[src/rtl/prog_loader_pkg.sv]
// ---------------------------------------------------------------------------
// prog_loader_pkg
//   Shared types and constants for the UART program loader.
//   - state_t    : loader FSM states
//   - rx_state_t : UART receiver states
//   - DATA_W     : width of a loaded memory word
//   - CNT_W      : width of the word count N and the word index i
// ---------------------------------------------------------------------------
package prog_loader_pkg;

  localparam int DATA_W = 32;
  localparam int CNT_W  = 16;

  typedef enum logic [2:0] {
    IDLE  = 3'd0,
    HDR0  = 3'd1,
    HDR1  = 3'd2,
    DATA  = 3'd3,
    WRITE = 3'd4,
    RUN   = 3'd5,
    ERR   = 3'd6
  } state_t;

  typedef enum logic [1:0] {
    RX_IDLE  = 2'd0,
    RX_START = 2'd1,
    RX_DATA  = 2'd2,
    RX_STOP  = 2'd3
  } rx_state_t;

endpackage

[src/rtl/uart_rx.sv]
// ---------------------------------------------------------------------------
// uart_rx
//   8N1 UART receiver, LSB first, idle high. Expects an already
//   synchronized serial input.
//   Ports:
//     clk        : clock, rising edge
//     reset_n    : asynchronous active-low reset
//     rxd        : synchronized serial input
//     byte_out   : last received byte
//     byte_valid : one-cycle pulse, byte_out valid (stop bit sampled high)
//     frame_err  : one-cycle pulse, stop bit sampled low (no byte_valid)
// ---------------------------------------------------------------------------
module uart_rx
  import prog_loader_pkg::*;
#(
  parameter int CLKS_PER_BIT = 868
) (
  input  logic       clk,
  input  logic       reset_n,
  input  logic       rxd,
  output logic [7:0] byte_out,
  output logic       byte_valid,
  output logic       frame_err
);

  localparam int CW = $clog2(CLKS_PER_BIT + 1);
  localparam logic [CW-1:0] FULL_CNT = CW'(CLKS_PER_BIT - 1);
  // Start bit is rechecked half a bit after the falling edge.
  localparam logic [CW-1:0] HALF_CNT = CW'(CLKS_PER_BIT / 2 - 1);

  rx_state_t     state_q, state_d;
  logic [CW-1:0] cnt_q, cnt_d;
  logic [2:0]    bit_q, bit_d;
  logic [7:0]    shift_q, shift_d;
  logic          prev_q, prev_d;
  logic          valid_q, valid_d;
  logic          ferr_q, ferr_d;

  always_ff @(posedge clk or negedge reset_n) begin
    if (!reset_n) begin
      state_q <= RX_IDLE;
      cnt_q   <= '0;
      bit_q   <= '0;
      shift_q <= '0;
      prev_q  <= 1'b1;
      valid_q <= 1'b0;
      ferr_q  <= 1'b0;
    end else begin
      state_q <= state_d;
      cnt_q   <= cnt_d;
      bit_q   <= bit_d;
      shift_q <= shift_d;
      prev_q  <= prev_d;
      valid_q <= valid_d;
      ferr_q  <= ferr_d;
    end
  end

  always_comb begin
    state_d = state_q;
    cnt_d   = cnt_q;
    bit_d   = bit_q;
    shift_d = shift_q;
    prev_d  = rxd;
    valid_d = 1'b0;
    ferr_d  = 1'b0;
    case (state_q)
      RX_IDLE: begin
        if (prev_q && !rxd) begin
          state_d = RX_START;
          cnt_d   = '0;
        end
      end
      RX_START: begin
        if (cnt_q == HALF_CNT) begin
          cnt_d = '0;
          bit_d = '0;
          // A line that is high again at mid-start-bit was a glitch.
          state_d = rxd ? RX_IDLE : RX_DATA;
        end else begin
          cnt_d = cnt_q + 1'b1;
        end
      end
      RX_DATA: begin
        if (cnt_q == FULL_CNT) begin
          cnt_d   = '0;
          shift_d = {rxd, shift_q[7:1]};
          if (bit_q == 3'd7) begin
            state_d = RX_STOP;
          end else begin
            bit_d = bit_q + 1'b1;
          end
        end else begin
          cnt_d = cnt_q + 1'b1;
        end
      end
      RX_STOP: begin
        if (cnt_q == FULL_CNT) begin
          cnt_d   = '0;
          state_d = RX_IDLE;
          valid_d = rxd;
          ferr_d  = !rxd;
        end else begin
          cnt_d = cnt_q + 1'b1;
        end
      end
      default: state_d = RX_IDLE;
    endcase
  end

  assign byte_out   = shift_q;
  assign byte_valid = valid_q;
  assign frame_err  = ferr_q;

endmodule

[src/rtl/prog_loader.sv]
// ---------------------------------------------------------------------------
// prog_loader
//   Receives a program over UART and writes it into data memory while
//   holding the cpu in reset. Stream after a start pulse:
//     N[7:0], N[15:8], then N little-endian 32-bit words.
//   Word i is written to BASE_ADDR + 4*i; after the last word the cpu is
//   released. A stop-bit framing error aborts the load into ERR.
//   Ports:
//     clk           : clock, rising edge
//     reset_n       : asynchronous active-low reset
//     start         : one-cycle pulse, (re)starts a load
//     uart_rxd      : UART serial input (asynchronous)
//     Ext_MemWrite  : one-cycle memory write strobe
//     Ext_WriteData : memory write data (holds last value)
//     Ext_DataAdr   : memory write byte address (holds last value)
//     cpu_reset     : hold cpu in reset (low only while running)
//     load_done     : program loaded and running
//     load_err      : framing error seen, cleared by next start
// ---------------------------------------------------------------------------
module prog_loader
  import prog_loader_pkg::*;
#(
  parameter int                CLKS_PER_BIT = 868,
  parameter logic [DATA_W-1:0] BASE_ADDR    = 32'h0000_0000
) (
  input  logic              clk,
  input  logic              reset_n,
  input  logic              start,
  input  logic              uart_rxd,
  output logic              Ext_MemWrite,
  output logic [DATA_W-1:0] Ext_WriteData,
  output logic [DATA_W-1:0] Ext_DataAdr,
  output logic              cpu_reset,
  output logic              load_done,
  output logic              load_err
);

  // Two-flop synchronizer, idles high like the line.
  logic rxd_meta_q, rxd_sync_q;

  always_ff @(posedge clk or negedge reset_n) begin
    if (!reset_n) begin
      rxd_meta_q <= 1'b1;
      rxd_sync_q <= 1'b1;
    end else begin
      rxd_meta_q <= uart_rxd;
      rxd_sync_q <= rxd_meta_q;
    end
  end

  logic [7:0] rx_byte;
  logic       rx_valid;
  logic       rx_ferr;

  uart_rx #(
    .CLKS_PER_BIT(CLKS_PER_BIT)
  ) u_uart_rx (
    .clk       (clk),
    .reset_n   (reset_n),
    .rxd       (rxd_sync_q),
    .byte_out  (rx_byte),
    .byte_valid(rx_valid),
    .frame_err (rx_ferr)
  );

  state_t            state_q, state_d;
  logic [CNT_W-1:0]  n_q, n_d;
  logic [CNT_W-1:0]  i_q, i_d;
  logic [1:0]        bcnt_q, bcnt_d;
  logic [DATA_W-1:0] word_q, word_d;
  logic [DATA_W-1:0] wdata_q, wdata_d;
  logic [DATA_W-1:0] addr_q, addr_d;
  logic [CNT_W-1:0]  i_inc;

  assign i_inc = i_q + CNT_W'(1);

  // State and datapath registers
  always_ff @(posedge clk or negedge reset_n) begin
    if (!reset_n) begin
      state_q <= IDLE;
      n_q     <= '0;
      i_q     <= '0;
      bcnt_q  <= '0;
      word_q  <= '0;
      wdata_q <= '0;
      addr_q  <= '0;
    end else begin
      state_q <= state_d;
      n_q     <= n_d;
      i_q     <= i_d;
      bcnt_q  <= bcnt_d;
      word_q  <= word_d;
      wdata_q <= wdata_d;
      addr_q  <= addr_d;
    end
  end

  // Next-state and datapath update
  always_comb begin
    state_d = state_q;
    n_d     = n_q;
    i_d     = i_q;
    bcnt_d  = bcnt_q;
    word_d  = word_q;
    wdata_d = wdata_q;
    addr_d  = addr_q;
    if (start) begin
      // start beats any byte arriving in the same cycle.
      state_d = HDR0;
      i_d     = '0;
      bcnt_d  = '0;
      word_d  = '0;
    end else begin
      case (state_q)
        HDR0: begin
          if (rx_ferr) begin
            state_d = ERR;
          end else if (rx_valid) begin
            n_d[7:0] = rx_byte;
            state_d  = HDR1;
          end
        end
        HDR1: begin
          if (rx_ferr) begin
            state_d = ERR;
          end else if (rx_valid) begin
            n_d[15:8] = rx_byte;
            state_d   = ({rx_byte, n_q[7:0]} == '0) ? RUN : DATA;
          end
        end
        DATA: begin
          if (rx_ferr) begin
            state_d = ERR;
            bcnt_d  = '0;
            word_d  = '0;
          end else if (rx_valid) begin
            if (bcnt_q == 2'd3) begin
              // Word complete: present it together with its address.
              wdata_d = {rx_byte, word_q[23:0]};
              addr_d  = BASE_ADDR + {{(DATA_W-CNT_W-2){1'b0}}, i_q, 2'b00};
              word_d  = '0;
              bcnt_d  = '0;
              state_d = WRITE;
            end else begin
              word_d[8*bcnt_q +: 8] = rx_byte;
              bcnt_d = bcnt_q + 1'b1;
            end
          end
        end
        WRITE: begin
          i_d     = i_inc;
          state_d = (i_inc == n_q) ? RUN : DATA;
        end
        default: state_d = state_q;
      endcase
    end
  end

  // Outputs
  always_comb begin
    Ext_MemWrite = (state_q == WRITE);
    cpu_reset    = (state_q != RUN);
    load_done    = (state_q == RUN);
    load_err     = (state_q == ERR);
  end

  assign Ext_WriteData = wdata_q;
  assign Ext_DataAdr   = addr_q;

endmodule

[config.mk]
export PLATFORM = ihp-sg13g2
export DESIGN_NAME = prog_loader
export DESIGN_NICKNAME = d
export VERILOG_FILES = /design/src/rtl/prog_loader_pkg.sv /design/src/rtl/uart_rx.sv /design/src/rtl/prog_loader.sv
export SDC_FILE = /design/constraint.sdc
export NUM_CORES = 1
export LEC_CHECK = 0
export BUFFER_PORTS_ARGS = -buffer_cell sg13g2_buf_2
export CAP_MARGIN = 20
export CORE_ASPECT_RATIO = 2
export CORE_MARGIN = 20
export CORE_UTILIZATION = 59
export DETAILED_ROUTE_END_ITERATION = 12
export PLACE_DENSITY_LB_ADDON = 0.3
export SYNTH_ARGS = -nofsm -noshare
export SYNTH_HDL_FRONTEND = slang
export SYNTH_SLANG_ARGS = --single-unit
[constraint.sdc]
create_clock -name clk -period 1.4 [get_ports clk]
set_input_delay 0.21 -clock clk [delete_from_list [all_inputs] [get_ports clk]]
set_output_delay 0.21 -clock clk [all_outputs]
set_load 0.005 [all_outputs]
# Yosys cells after proc, flatten, opt, wreduce, memory -nomap -nowiden

Index checks and enable logic that the tools add are counted.

Add/sub/neg operators: 5
Equal/unequal tests: 25
Shift operators: 2
Mux-type cells: 43
Bitwise logic cells: 2
Reduce and logical (&&, ||, !) cells: 18

Operators by type and width:

| cell                                                   | number |
|---|---|
| 2-to-1 mux 32 bit                                      | 5 |
| 2-to-1 mux 3 bit                                       | 13 |
| negator 5 -> 34 bit                                    | 1 |
| variable shift 8 x 34 -> 32 bit (first input constant) | 1 |
| variable part select 8 x 34 -> 32 bit                  | 1 |
| bitwise mux 32 bit                                     | 1 |
| 2-to-1 mux 16 bit                                      | 2 |
| 2-to-1 mux 10 bit                                      | 3 |
| case mux 10 bit (3 select lines)                       | 1 |
| 2-to-1 mux 2 bit                                       | 11 |
| adder 16 x 1 -> 16 bit (second input constant)         | 1 |
| == test 16 bit                                         | 1 |
| zero test 16 bit                                       | 1 |
| AND reduction 5 bit                                    | 3 |
| == test 3 bit (second input constant)                  | 4 |
| != test 4 x 2 -> 1 bit (second input constant)         | 3 |
| case mux 3 bit (4 select lines)                        | 1 |
| AND reduction 4 bit                                    | 3 |
| adder 10 x 1 -> 10 bit (second input constant)         | 1 |
| == test 10 bit (second input constant)                 | 1 |
| == test 10 x 9 -> 1 bit (second input constant)        | 1 |
| != test 2 x 1 -> 1 bit (second input constant)         | 5 |
| case mux 2 bit (4 select lines)                        | 1 |
| == test 2 bit (second input constant)                  | 3 |
| 19 further kinds                                       | 27 |

Register bits: 145
Input bits: 4
Output and inout bits: 68

# Logic depth before layout (Yosys ltp)

Gate-level depths: netlist (run 1).

Depth after elaboration: 8
Gate-level depth with buffers: 9
Depth with buffers taken out: 7

# Hierarchy

From an unflattened synthesis (run 1), not the netlist that was laid out.

Cells, all modules: 638
Area, all modules: 12360.5 sq um

By module, submodules not included:

| module      | instances | cells each | area an instance (sq um) | sequential area each (sq um) |
|---|---|---|---|---|
| prog_loader | 1         | 496        | 9887.6                   | 5437.8 |
| uart_rx     | 1         | 142        | 2473.0                   | 1273.7 |

# Worst setup path before layout (run 1)

Ideal clock, no wire load.

Path kind: flip-flop to flip-flop
From: register i_q[2]
To: register i_q[15]
Arrival: 1.126 ns
Slack: 0.154 ns
Cell stages (with the launch flop): 9
Buffers on the path: 2
Cells stage by stage: dfrbpq_1 > buf_8 > nand4_1 > buf_4 > or2_2 > nor4_2 > nand4_1 > xor2_1 > nor2_2

Cells in the longest elaborated chain, start to end: 3

RTL lines:

| item                     | RTL line           | source |
|---|---|---|
| start: declaration       | prog_loader.sv:68  | `logic [CNT_W-1:0] i_q, i_d;` |
| start signal: assignment | prog_loader.sv:90  | `i_q <= i_d;` |
| adder 16 x 1 -> 16 bit   | prog_loader.sv:75  | `assign i_inc = i_q + CNT_W'(1);` |
| 2-to-1 mux 16 bit        | prog_loader.sv:114 | `case (state_q)` |
| 2-to-1 mux 16 bit        | prog_loader.sv:107 | `if (start) begin` |

Every way passes these cells. The select of a mux whose other input is x is not followed.
A chain may end at the register's enable or synchronous reset.

# Final worst setup path (run 1)

From: register i_q[3]
To: register state_q[1]

Cells in the longest elaborated chain, start to end: 5

RTL lines:

| item                            | RTL line           | source |
|---|---|---|
| adder 16 x 1 -> 16 bit          | prog_loader.sv:75  |  |
| == test 16 bit                  | prog_loader.sv:152 | `state_d = (i_inc == n_q) ? RUN : DATA;` |
| 2-to-1 mux 3 bit                | prog_loader.sv:152 |  |
| case mux 3 bit (4 select lines) | prog_loader.sv:114 |  |
| 2-to-1 mux 3 bit                | prog_loader.sv:107 |  |
| end signal: assignment          | prog_loader.sv:88  | `state_q <= state_d;` |
| end: declaration                | prog_loader.sv:66  | `state_t state_q, state_d;` |

Every way passes these cells.

==> impl_summary.md, run 1 <==
Floorplanning
The total area inside the core boundary comes to 20300 um2. The floorplan die height is 243 um. 72 I/O pins were placed. The overall die area is 34400 um2. The number of well taps is 0. The starting density of the core is 60.0%. The row count is 53.

In this run the horizontal extent of the chip is 142 um.

Setup path
The slack of the worst reg-to-reg path is 0.03 ns. The endpoint type of the worst setup path is a flip-flop. The critical path starts at i_q[3]$_DFFE_PN0P_.

The worst-case reg-to-reg path depth is 7. The startpoint of the most critical register-to-register path is i_q[3]$_DFFE_PN0P_. Of all nets on the critical path, the largest fanout is 5.

The most critical setup path has its endpoint at state_q[1]$_DFFE_PN0P_. By startpoint and endpoint, the worst setup path is classified as reg -> reg. The category of the worst setup path launch point is a flip-flop. The endpoint arrival time on the critical path is 1.59 ns. The required time of the critical path is 1.62 ns. In this run the critical register-to-register path is captured at state_q[1]$_DFFE_PN0P_.

Clock network
The clock transition at the registers of the reported paths is 0.02 ns. The number of buffers on the longest clock path is 3. The clock sink count is 137.

The number of CTS-inserted buffers is 49. TritonCTS built the clock tree. The clock tree synthesis step divided the H-tree into 5 levels. The root cell of the clock tree is sg13g2_buf_8.

At the later pin of the worst-skew pair, clock insertion delay measures 0.36 ns.

Global route
The global-route wire length before repair is 34400 um. Entering global routing, the biggest net connects 17 pins. The initial antenna violation count is 0. The overall overflow remaining after global route is 0.

The overall global routing resource usage is 9.15%. The number of global-route vias before repair was 4921.

Power
The switching share of total power is 15.8%. Combinational logic burns 2.9% of the power. For this design the ratio of total power to cell area is 733 nW/um2. The internal power of the cells is 8860 uW. For this design the total switching power over the nets is 1660 uW.

The leakage power of the design is 0.485 uW. The maximum resistive drop on vdd is 0.0139 V. The clock network burns 45.6% of the power. The sequential power share is 51.5%.

STA
The count of endpoints failing setup in the final report is 0. The final number of hold-violating endpoints came to 0. The transition time at the pin with the least slew margin is 0.265 ns. The number of pins exceeding their max-slew limit in the final report is 0. The max-fanout violation count is 1.

Headroom to the max-slew limit came out at 89.4%. Setup repair after global routing could not meet its margin everywhere. Across the routed clock network, the largest skew measured is 0.00816 ns.

The final critical path time including I/O delays and setup is 1.37 ns. The worst path uses 97.9% of the clock period. Derived from the worst setup path, the maximum achievable clock frequency is 730 MHz.

Routing
Across all layers, the routed design uses 5026 vias. For this block, the routed nets add up to 22600 um of wire. The count of nets left with antenna violations once routing finished came out at 0. The DRC violations left is 0. The via density per instance is 6.44. Before antenna repair, the detailed router went through 5 iterations. After the first detailed-routing iteration, the DRC count stood at 361.

The wire length per cell after detailed routing is 28.9 um.

Run status
The flow ran to the end, but the final reports show violations. The final reports fail on fanout limit.

Synthesis
After synthesis, the largest family of logic cells by area is simple AND/OR/NAND/NOR gates. The post-synthesis compound-gate area fraction is 7.78%. After Yosys synthesis, and, or, nand and nor cells account for 13.1% of the synthesized area. After synthesis, the cell types taking the most area are sg13g2_dfrbpq_1 55%, sg13g2_mux2_1 11%, sg13g2_a22oi_1 3.0%, sg13g2_buf_1 3.0%, sg13g2_xor2_1 2.5%.

After synthesis, flip-flops and latches occupy 55.1% of the total area. The synthesized netlist devotes 4.17% of its cell area to XOR and XNOR gates. The share of synthesized area in the top cell type comes to 55.1%.

Of the post-synthesis cell area, the part taken by muxes is 11.0%. After synthesis, the mean cell area works out to 19.3 um2. In this run the cell area of the synthesized design comes to 12200 um2.

The largest area contributor in the synthesized netlist is sg13g2_dfrbpq_1. The count of cell types in the netlist is 39. The warning count from the yosys run is 1. The number of standard cells after synthesis is 632.

In the synthesized netlist the dominant register cell turns out to be sg13g2_dfrbpq_1. After synthesis the netlist holds a flip-flop and latch count of 137.

Finish
The number of nets at the end of the flow is 778. Measured on the finished design, the core utilization comes to 70.7%. Of the cells placed in the final design, the portion with a size suffix greater than 1 is 18.4%. 0 antenna diodes ended up in the layout. The finished cells cover 14300 um2.

The commonest non-fill, non-tap cell in the layout is sg13g2_dfrbpq_1. The post-layout instance count excluding filler cells is 781. Leaving out fill and tap cells, the most frequent cells in the layout are 131 x sg13g2_dfrbpq_1, 73 x sg13g2_mux2_1, 72 x sg13g2_buf_1, 69 x sg13g2_buf_2, 54 x sg13g2_inv_1. The layout-stage area growth over the synthesis result is 17.7%.

The fill cell instance count of the final layout is 855.

Place
The placed wire-length estimate after detailed placement is 16700 um. Port buffering added 55 buffers. The congestion estimate from routability-driven global placement came to 0.549. The placed cell area is 12600 um2. Including well taps, the total number of placed cells is 714.

Hold path
In this run the worst hold path is classified as in -> async.

Flow run
The tool flagged a number of max-cap violations equal to 0.
## worst min path at each step
stage | startpoint | end | cells past startpoint
2_1_floorplan | rxd_meta_q$_DFF_PN1_ | rxd_sync_q$_DFF_PN1_ | 0
4_1_cts | start | state_q[0]$_DFFE_PN0P_ | 3
3_3_place_gp | rxd_meta_q$_DFF_PN1_ | rxd_sync_q$_DFF_PN1_ | 0
5_1_grt | reset_n | Ext_WriteData[0]$_DFFE_PN0P_ | 1
6_report | reset_n | Ext_WriteData[0]$_DFFE_PN0P_ | 1
3_5_place_dp | rxd_meta_q$_DFF_PN1_ | rxd_sync_q$_DFF_PN1_ | 0
## layout make-up
class / instances / area, um2 / share of cell area (%)
tie cells: 16 / 116 / 0.810
clock buffers: 49 / 1500 / 10.5
clock inverters: 9 / 49.0 / 0.342
multi-input cells: 375 / 4420 / 30.8
repair buffers: 147 / 1260 / 8.82
inverters: 48 / 267 / 1.86
flip-flops and latches: 137 / 6720 / 46.9
## Yosys cell counts (3+ instances only)
library cell       n
sg13g2_dfrbpq_1  137
sg13g2_mux2_1     73
sg13g2_buf_1      50
sg13g2_inv_1      46
sg13g2_nor2_1     39
sg13g2_nand2_1    36
sg13g2_a22oi_1    34
sg13g2_o21ai_1    29
sg13g2_xor2_1     21
sg13g2_nand3_1    15
sg13g2_a21oi_1    14
sg13g2_nand4_1    14
sg13g2_nor3_1     14
sg13g2_xnor2_1    14
sg13g2_nor2b_1    13
sg13g2_buf_8      11
sg13g2_a21o_1      8
sg13g2_and3_1      8
sg13g2_nor4_1      8
sg13g2_a221oi_1    6
sg13g2_buf_2       6
sg13g2_nand2b_1    5
sg13g2_and2_1      4
sg13g2_or2_1       4
sg13g2_and4_1      3
sg13g2_nor2_2      3
## registers in the layout, summed over array words and instances, names as in the netlist, 2 cells and up
register            flops
u_uart_rx.byte_out      8
word_q                 24
Ext_WriteData          32
i_q                    16
state_q                 3
n_q                    16
bcnt_q                  2
u_uart_rx.state_q       2
Ext_DataAdr            16
u_uart_rx.bit_q         3
u_uart_rx.cnt_q        10
## logic make-up (layout without fill, tap and decap cells)
kind of cell	after synthesis	after routing
and+or+nand+nor	175	175
xor gates and xnor gates	35	35
other	1	16
DFF	137	137
buffers and inverters	119	253
muxes	74	74
AOI/OAI and AO/OA	91	91
## per-layer routing
| metal | share of wire, % | vias to the layer above | track usage, % | wire length [um] |
|---|---|---|---|---|
| Metal5 | 0.0089 | - | 0 | 2 |
| Metal4 | 7.5 | 2 | 1.13 | 1690 |
| Metal3 | 35 | 238 | 10.8 | 7850 |
| Metal2 | 58 | 2251 | 26.8 | 13000 |
| Metal1 | - | 2535 | - | - |
## power groups by stage
stage	Sequential, uW	Clock (uW)	Combinational (uW)
2_1_floorplan	5430	0	207
3_3_place_gp	5450	0	282
3_5_place_dp	5460	0	292
4_1_cts	5410	4820	296
5_1_grt	5420	5040	336
6_report	5420	4800	301
## through the flow
step                total power, uW  setup TNS, ns  worst slack, ns  hold WS [ns]
CTS                           10500              0          0.00145        0.0664
floorplan                      5640              0            0.154         0.184
finish                        10500              0           0.0297         0.102
global route                  10800        -0.0407          -0.0192        0.0850
detailed placement             5750              0          0.00236         0.190
global placement               5740              0           0.0857         0.194
## worst max-delay path: stages, from the launching register on
cell and delay (ns):
sg13g2_dfrbpq_2 0.19, sg13g2_nand4_1 0.17, sg13g2_buf_2 0.15, sg13g2_nor2_2 0.11, sg13g2_and3_1 0.16, sg13g2_xnor2_1 0.11
sg13g2_nor4_2 0.21, sg13g2_a221oi_1 0.12
## what timing repair did
action | CTS | global route
pin swaps | 2 | 6
hold endpoints to repair | 1 | 0
setup endpoints to repair | 2 | 14
hold buffers | 1 | 0
setup buffers | 0 | 8
resized for setup | 6 | 8
Power figures use the tool's default switching activity.
==> run 2, diff against run 1 <==
Settings changed: RECOVER_POWER from default to 100.
==> impl_summary.md, run 2 (synthesis gave the netlist of run 1 again) <==
Routing
In the final routing, the length of wire on Metal2 measures 12900 um. The via density per instance is 6.45. After detailed routing, the number of remaining DRC violations is 0. The number of nets with antenna violations after detailed routing is 0. The violation count after the first detailed-route iteration is 354. The wire length on Metal3 is 7830 um. Summing over every cut layer, the via total after detailed routing is 5040.

Dividing the detail-routed wire length by the instance count gives 28.8 um. The total length of routed wires is 22500 um. The routed design uses 1740 um of Metal4 wire.

The first detailed-routing pass took 4 iterations.

Global route
The initial antenna violation count was 0. The overall global routing resource usage is 9.15%. The overall overflow remaining after global route is 0.

Entering global routing, the biggest net connects 17 pins. The number of global-route vias before repair is 4921. The first global-routing pass estimated 34400 um of wire.

Clock network
The H-tree generated during clock tree synthesis spans 5 levels. TritonCTS built the clock tree. The latest clock arrival within the worst-skew pair is 0.36 ns. For this design, the sink count on the clock tree is 137. The tree is rooted in a sg13g2_buf_8.

The number of CTS-inserted buffers is 49. After clock tree synthesis, the clock-pin slew on the worst setup and hold paths is 0.03 ns. No sink is reached through more buffers than the 3 on the longest clock path.

Setup path
Among all stages on the critical path, the largest delay is contributed by sg13g2_nor4_2. The worst setup path is captured at a flip-flop. The number of buffers and inverters on the critical path is 1. The critical path goes through nand4_1 > buf_2 > nor2_2 > and3_1 > xnor2_1 > nor4_2 > a221oi_1.

The startpoint-to-endpoint class of the critical path is reg -> reg. Data on the critical path is required at its endpoint by 1.62 ns. The peak per-stage delay on the critical path is 0.22 ns. Grouping stages by cell kind, the critical path spends the most delay in simple AND/OR/NAND/NOR gates. The peak fanout along the critical path is 5. The endpoint arrival time on the critical path is 1.60 ns. STA classifies the critical path startpoint as a flip-flop.

Floorplanning
Measured along the x axis, the die boundary spans 142 um. The row count is 53. The boundary pin count is 72. The starting density of the core is 60.0%. The core region is 20300 um2. The floorplan die height is 243 um. The number of well taps is 0. The die covers 34400 um2.

STA
For this run, the top clock speed supported by timing is 722 MHz. The sum of negative setup slack is 0 ns. Measured against its own limit, the worst slew margin works out to 87.2%. The final critical path takes up 99.0% of the cycle.

The final number of hold-violating endpoints was 0. Setup repair after global routing could not meet its margin everywhere. The count of endpoints failing setup in the final report is 0.

The worst-case setup margin in the final layout is 0.0141 ns. The max-fanout violation count was 1. The transition time at the pin with the least slew margin is 0.320 ns. The post-route worst hold slack is 0.106 ns.

The final critical path time including I/O delays and setup is 1.39 ns. Across the routed clock network, the largest skew measured is 0.00924 ns. The number of pins exceeding their max-slew limit in the final report was 0.

Finish
In the layout the commonest cells are 131 x sg13g2_dfrbpq_1, 125 x sg13g2_buf_1, 73 x sg13g2_mux2_1, 54 x sg13g2_inv_1, 40 x sg13g2_nor2_1. The register with the most flip-flops in the layout has 32 of them. The layout-stage area growth over the synthesis result is 16.8%. The final cell area excluding filler cells is 14200 um2. The number of nets at the end of the flow is 778. The library cell used most frequently in the layout, excluding fill and tap cells, is sg13g2_dfrbpq_1. The number of inserted diodes is 0. The share of layout cells above drive strength 1 is 11.4%.

Power
Across the VDD grid, the largest voltage drop is 0.0140 V. The power density normalized to cell area is 739 nW/um2. The total power is 10500 uW. For this design the static power due to leakage is 0.484 uW.

Place
The number of port buffers is 55. The placed cell area is 12600 um2. The placed wire-length estimate after detailed placement is 16700 um. At the end of routability-driven placement, the weighted congestion stood at 0.549. At the placement stage, the worst setup path has a slack of 0.00236 ns.

Run status
The run finished, with violations left. The checks that failed: fanout limit.

Flow run
The max-capacitance violation count is 0.

Hold path
The path type of the worst min-delay path is in -> reg.
[run 2: cell count changes in the layout (fill, tap and decap cells not counted)]
cell             change
sg13g2_buf_1        +53
sg13g2_nor2_1        +1
sg13g2_buf_2        -52
sg13g2_nor2_2        -1
sg13g2_buf_4         -1
sg13g2_nand2b_1      +1
sg13g2_nand2b_2      -1
[run 2: worst reg2reg max path, delay by kind of cell (launching register included)]
kind	cells	stage delay (ns)
AND/OR/NAND/NOR	4	0.66
flip-flops	1	0.19
AO/OA/AOI/OAI	1	0.13
buffers and inverters	1	0.15
XOR/XNOR	1	0.11
[run 2: power by group]
| group | total (uW) | switching (uW) | internal (uW) |
|---|---|---|---|
| combinational | 298 | 215 | 82.6 |
| clock | 4800 | 1400 | 3400 |
| sequential | 5420 | 44.3 | 5370 |
| total | 10500 | 1660 | 8850 |
[run 2: final timing paths]
path,from,endpoint,slack [ns],cells past startpoint
worst min register to register,rxd_meta_q$_DFF_PN1_,rxd_sync_q$_DFF_PN1_,0.20,0
max in group asynchronous,reset_n,Ext_DataAdr[2]$_DFFE_PN0P_,0.69,3
worst max-delay path,i_q[3]$_DFFE_PN0P_,state_q[1]$_DFFE_PN0P_,0.01,7
worst min-delay path,start,state_q[0]$_DFFE_PN0P_,0.11,3
min in group asynchronous,reset_n,Ext_WriteData[0]$_DFFE_PN0P_,0.18,1
worst max register to register,i_q[3]$_DFFE_PN0P_,state_q[1]$_DFFE_PN0P_,0.01,7
[run 2: metrics by stage]
step | instances | util [%]
2_1_floorplan | 647 | -
3_3_place_gp | 714 | 62.3
3_5_place_dp | 714 | 62.3
4_1_cts | 773 | 70.2
5_1_grt | 781 | 70.1
6_report | 781 | 70.1
[run 2: final cells by class]
| cell class | count | area [um2] |
|---|---|---|
| clock buffers | 49 | 1500 |
| clock inverters | 9 | 49.0 |
| fillers | 887 | 6060 |
| inverters | 48 | 267 |
| multi-input cells | 375 | 4410 |
| flip-flops and latches | 137 | 6720 |
| tie cells | 16 | 116 |
| repair buffers | 147 | 1160 |
[run 2: repair_timing]
| action | 4_1_cts | 5_1_grt |
|---|---|---|
| setup buffers | 0 | 8 |
| endpoints found under the hold margin | 1 | 0 |
| resized for setup | 6 | 8 |
| endpoints found under the setup margin | 2 | 14 |
| hold buffers | 1 | 0 |
| pin swaps | 2 | 6 |
[run 2: layer usage]
metal | track usage [%] | share of wire, %
Metal2 | 26.8 | 57
Metal3 | 10.8 | 35
Metal4 | 1.13 | 7.7
Metal5 | 0 | 0.027
==> run 3, diff against run 2 <==
Settings changed: CORE_UTILIZATION 59 to 50.
Clock period 1.4 ns to 1.7 ns, I/O delays scaled along.
==> impl_summary.md, run 3 (synthesis gave the netlist of run 1 again) <==
STA
The final number of hold-violating endpoints is 0. The sum of negative setup slack is 0 ns. The max-fanout violation count is 1. The transition time at the pin with the least slew margin is 0.354 ns. The number of pins exceeding their max-slew limit in the final report is 0.

The worst pin sits at a relative slew slack of 85.9%. Setup repair after global routing left no endpoint under its margin. The final critical path time including I/O delays and setup is 1.57 ns.

The largest clock skew in the final design is 0.00755 ns. Static timing analysis puts the maximum clock frequency at 637 MHz. The final critical-path share of the clock period is 92.4%. Setup violations remaining at the end of the flow were counted as 0.

Run status
The final reports fail on fanout limit. The run finished, with violations left.

Place
The last weighted congestion value of the routability-driven placer is 0.516. The number of port buffers is 55. Detailed placement ended at an HPWL of 16900 um.

Clock network
Clock-pin slew was measured on the worst setup and hold paths at 0.02 ns. Buffers inserted during clock tree synthesis total 49. No sink is reached through more buffers than the 3 on the longest clock path. The clock reaches the later pin of the worst-skew pair after 0.36 ns. The H-tree was split into 5 levels. The root cell of the clock tree is sg13g2_buf_8.

The clock sink count is 137. TritonCTS built the clock tree.

Routing
The via density per instance is 6.48. The highest layer used for signal routing is Metal4. The Metal4 routed wirelength is 1270 um. Wires add up to 22000 um. For this block, wires on Metal2 add up to 12800 um.

In this run the remaining antenna-violating nets after routing total 0. The detailed router finished its first iteration with 341 violations. The number of detailed-routing iterations run before antenna repair is 4. The DRC violations left is 0. The vias after detailed routing is 4921. The wire length on Metal3 is 7980 um. After detailed routing, the average wire length per cell comes to 29.0 um.

Floorplanning
The boundary pin count is 72. The die covers 39200 um2. The number of well taps is 0. The die is 150 um wide. After floorplanning, the core was sized to cover 23700 um2. The starting density of the core is 51.4%.

The floorplan die height is 261 um. After floorplanning, the core was divided into 57 placement rows.

Setup path
The required time of the critical path is 1.44 ns. The critical path goes through nor2_1 > nand2_1 > inv_1 > buf_2 > buf_1. The peak fanout along the critical path is 7. Data arrives at the worst endpoint at 1.32 ns. For this run, the slowest stage of the critical path takes 0.24 ns.

The worst setup path is of the reg -> out kind. The worst-case reg-to-reg path depth is 8. The worst setup path is launched from a flip-flop.

The endpoint type of the worst setup path is an output port. The critical path's slowest cell is sg13g2_dfrbpq_1.

Finish
The final core utilization is 59.0%. The number of nets at the end of the flow is 757. In the final layout, the share of cells above drive strength 1 is 8.42%. The fill cell instance count of the final layout is 1192. The storage element area is 6710 um2.

The multi-input gate area in the final layout is 4390 um2. The number of inserted diodes is 0. The area growth from synthesis to layout is 14.8%. The commonest non-fill, non-tap cell in the layout is sg13g2_dfrbpq_1.

The register with the most flip-flops in the layout has 32 of them. In the layout the commonest cells are 137 x sg13g2_dfrbpq_1, 120 x sg13g2_buf_1, 73 x sg13g2_mux2_1, 55 x sg13g2_inv_1, 40 x sg13g2_nor2_1.

Power
Summed over all cells, the static leakage comes to 0.702 uW. Power spread over the standard cell area amounts to 619 nW/um2. IR analysis of the VDD net gives a maximum drop of 0.00837 V.

Flow run
The max-capacitance violation count is 0.

Hold path
The count of cells along the worst hold path is 4. The tightest min-delay check is of the in -> reg type.

Global route
The global-route wire length before repair is 34300 um. The overall global routing resource usage is 7.79%. The initial antenna violation count came to 0. The overall overflow remaining after global route is 0.

The largest net degree at the start of global routing is 17. The number of global-route vias before repair was 4791.
==> run 3: metal layers <==
metal	GRT usage, %	vias up
Metal1	-	2492
Metal4	0.682	0
Metal5	0	-
Metal3	10.1	192
Metal2	21.5	2237
==> run 3: critical path: cells and delay by family, from the launching register on <==
family	cells	cell delay (ns)
buf+inv	3	0.42
simple gates	2	0.29
flops	1	0.24
==> run 3: what timing repair did <==
item,in CTS,in global routing
hold buffers,1,0
hold endpoints to repair,1,0
endpoints found under the setup margin,0,1
gates resized for setup,0,1
setup buffers,0,0
==> run 3: through the flow <==
| stage | setup slack (ns) | std cells | power (uW) | cell area (um2) | hold WS, ns |
|---|---|---|---|---|---|
| floorplan | 0.454 | 647 | 4650 | 12300 | 0.184 |
| global placement | 0.262 | 700 | 4720 | 12500 | 0.186 |
| detailed placement | 0.0820 | 701 | 4740 | 12500 | 0.192 |
| CTS | 0.0552 | 760 | 8680 | 14100 | 0.168 |
| global route | 0.0217 | 760 | 8880 | 14000 | 0.195 |
| finish | 0.130 | 760 | 8660 | 14000 | 0.180 |
==> run 3: worst paths after layout <==
path	startpoint	to	slack [ns]
setup / recovery	state_q[1]$_DFFE_PN0P_	Ext_MemWrite	0.13
hold / removal	start	bcnt_q[1]$_DFFE_PN0P_	0.18
setup reg to reg	state_q[2]$_DFFE_PN0P_	Ext_DataAdr[7]$_DFFE_PN0P_	0.14
hold reg to reg	rxd_meta_q$_DFF_PN1_	rxd_sync_q$_DFF_PN1_	0.20
max in group asynchronous	reset_n	Ext_WriteData[23]$_DFFE_PN0P_	0.84
min in group asynchronous	reset_n	Ext_DataAdr[15]$_DFFE_PN0P_	0.38
==> run 3: final cells by class <==
type,instances,share of cell area (%)
timing repair buffer,126,6.78
tie,16,0.831
multi-input combinational,375,31.4
clock buffer,49,10.8
clock inverter,9,0.350
sequential,137,48.0
inverter,48,1.90
==> run 3: power by group <==
group	internal [uW]	switching, uW
combinational	68.1	180
sequential	4420	40.2
clock	2800	1150
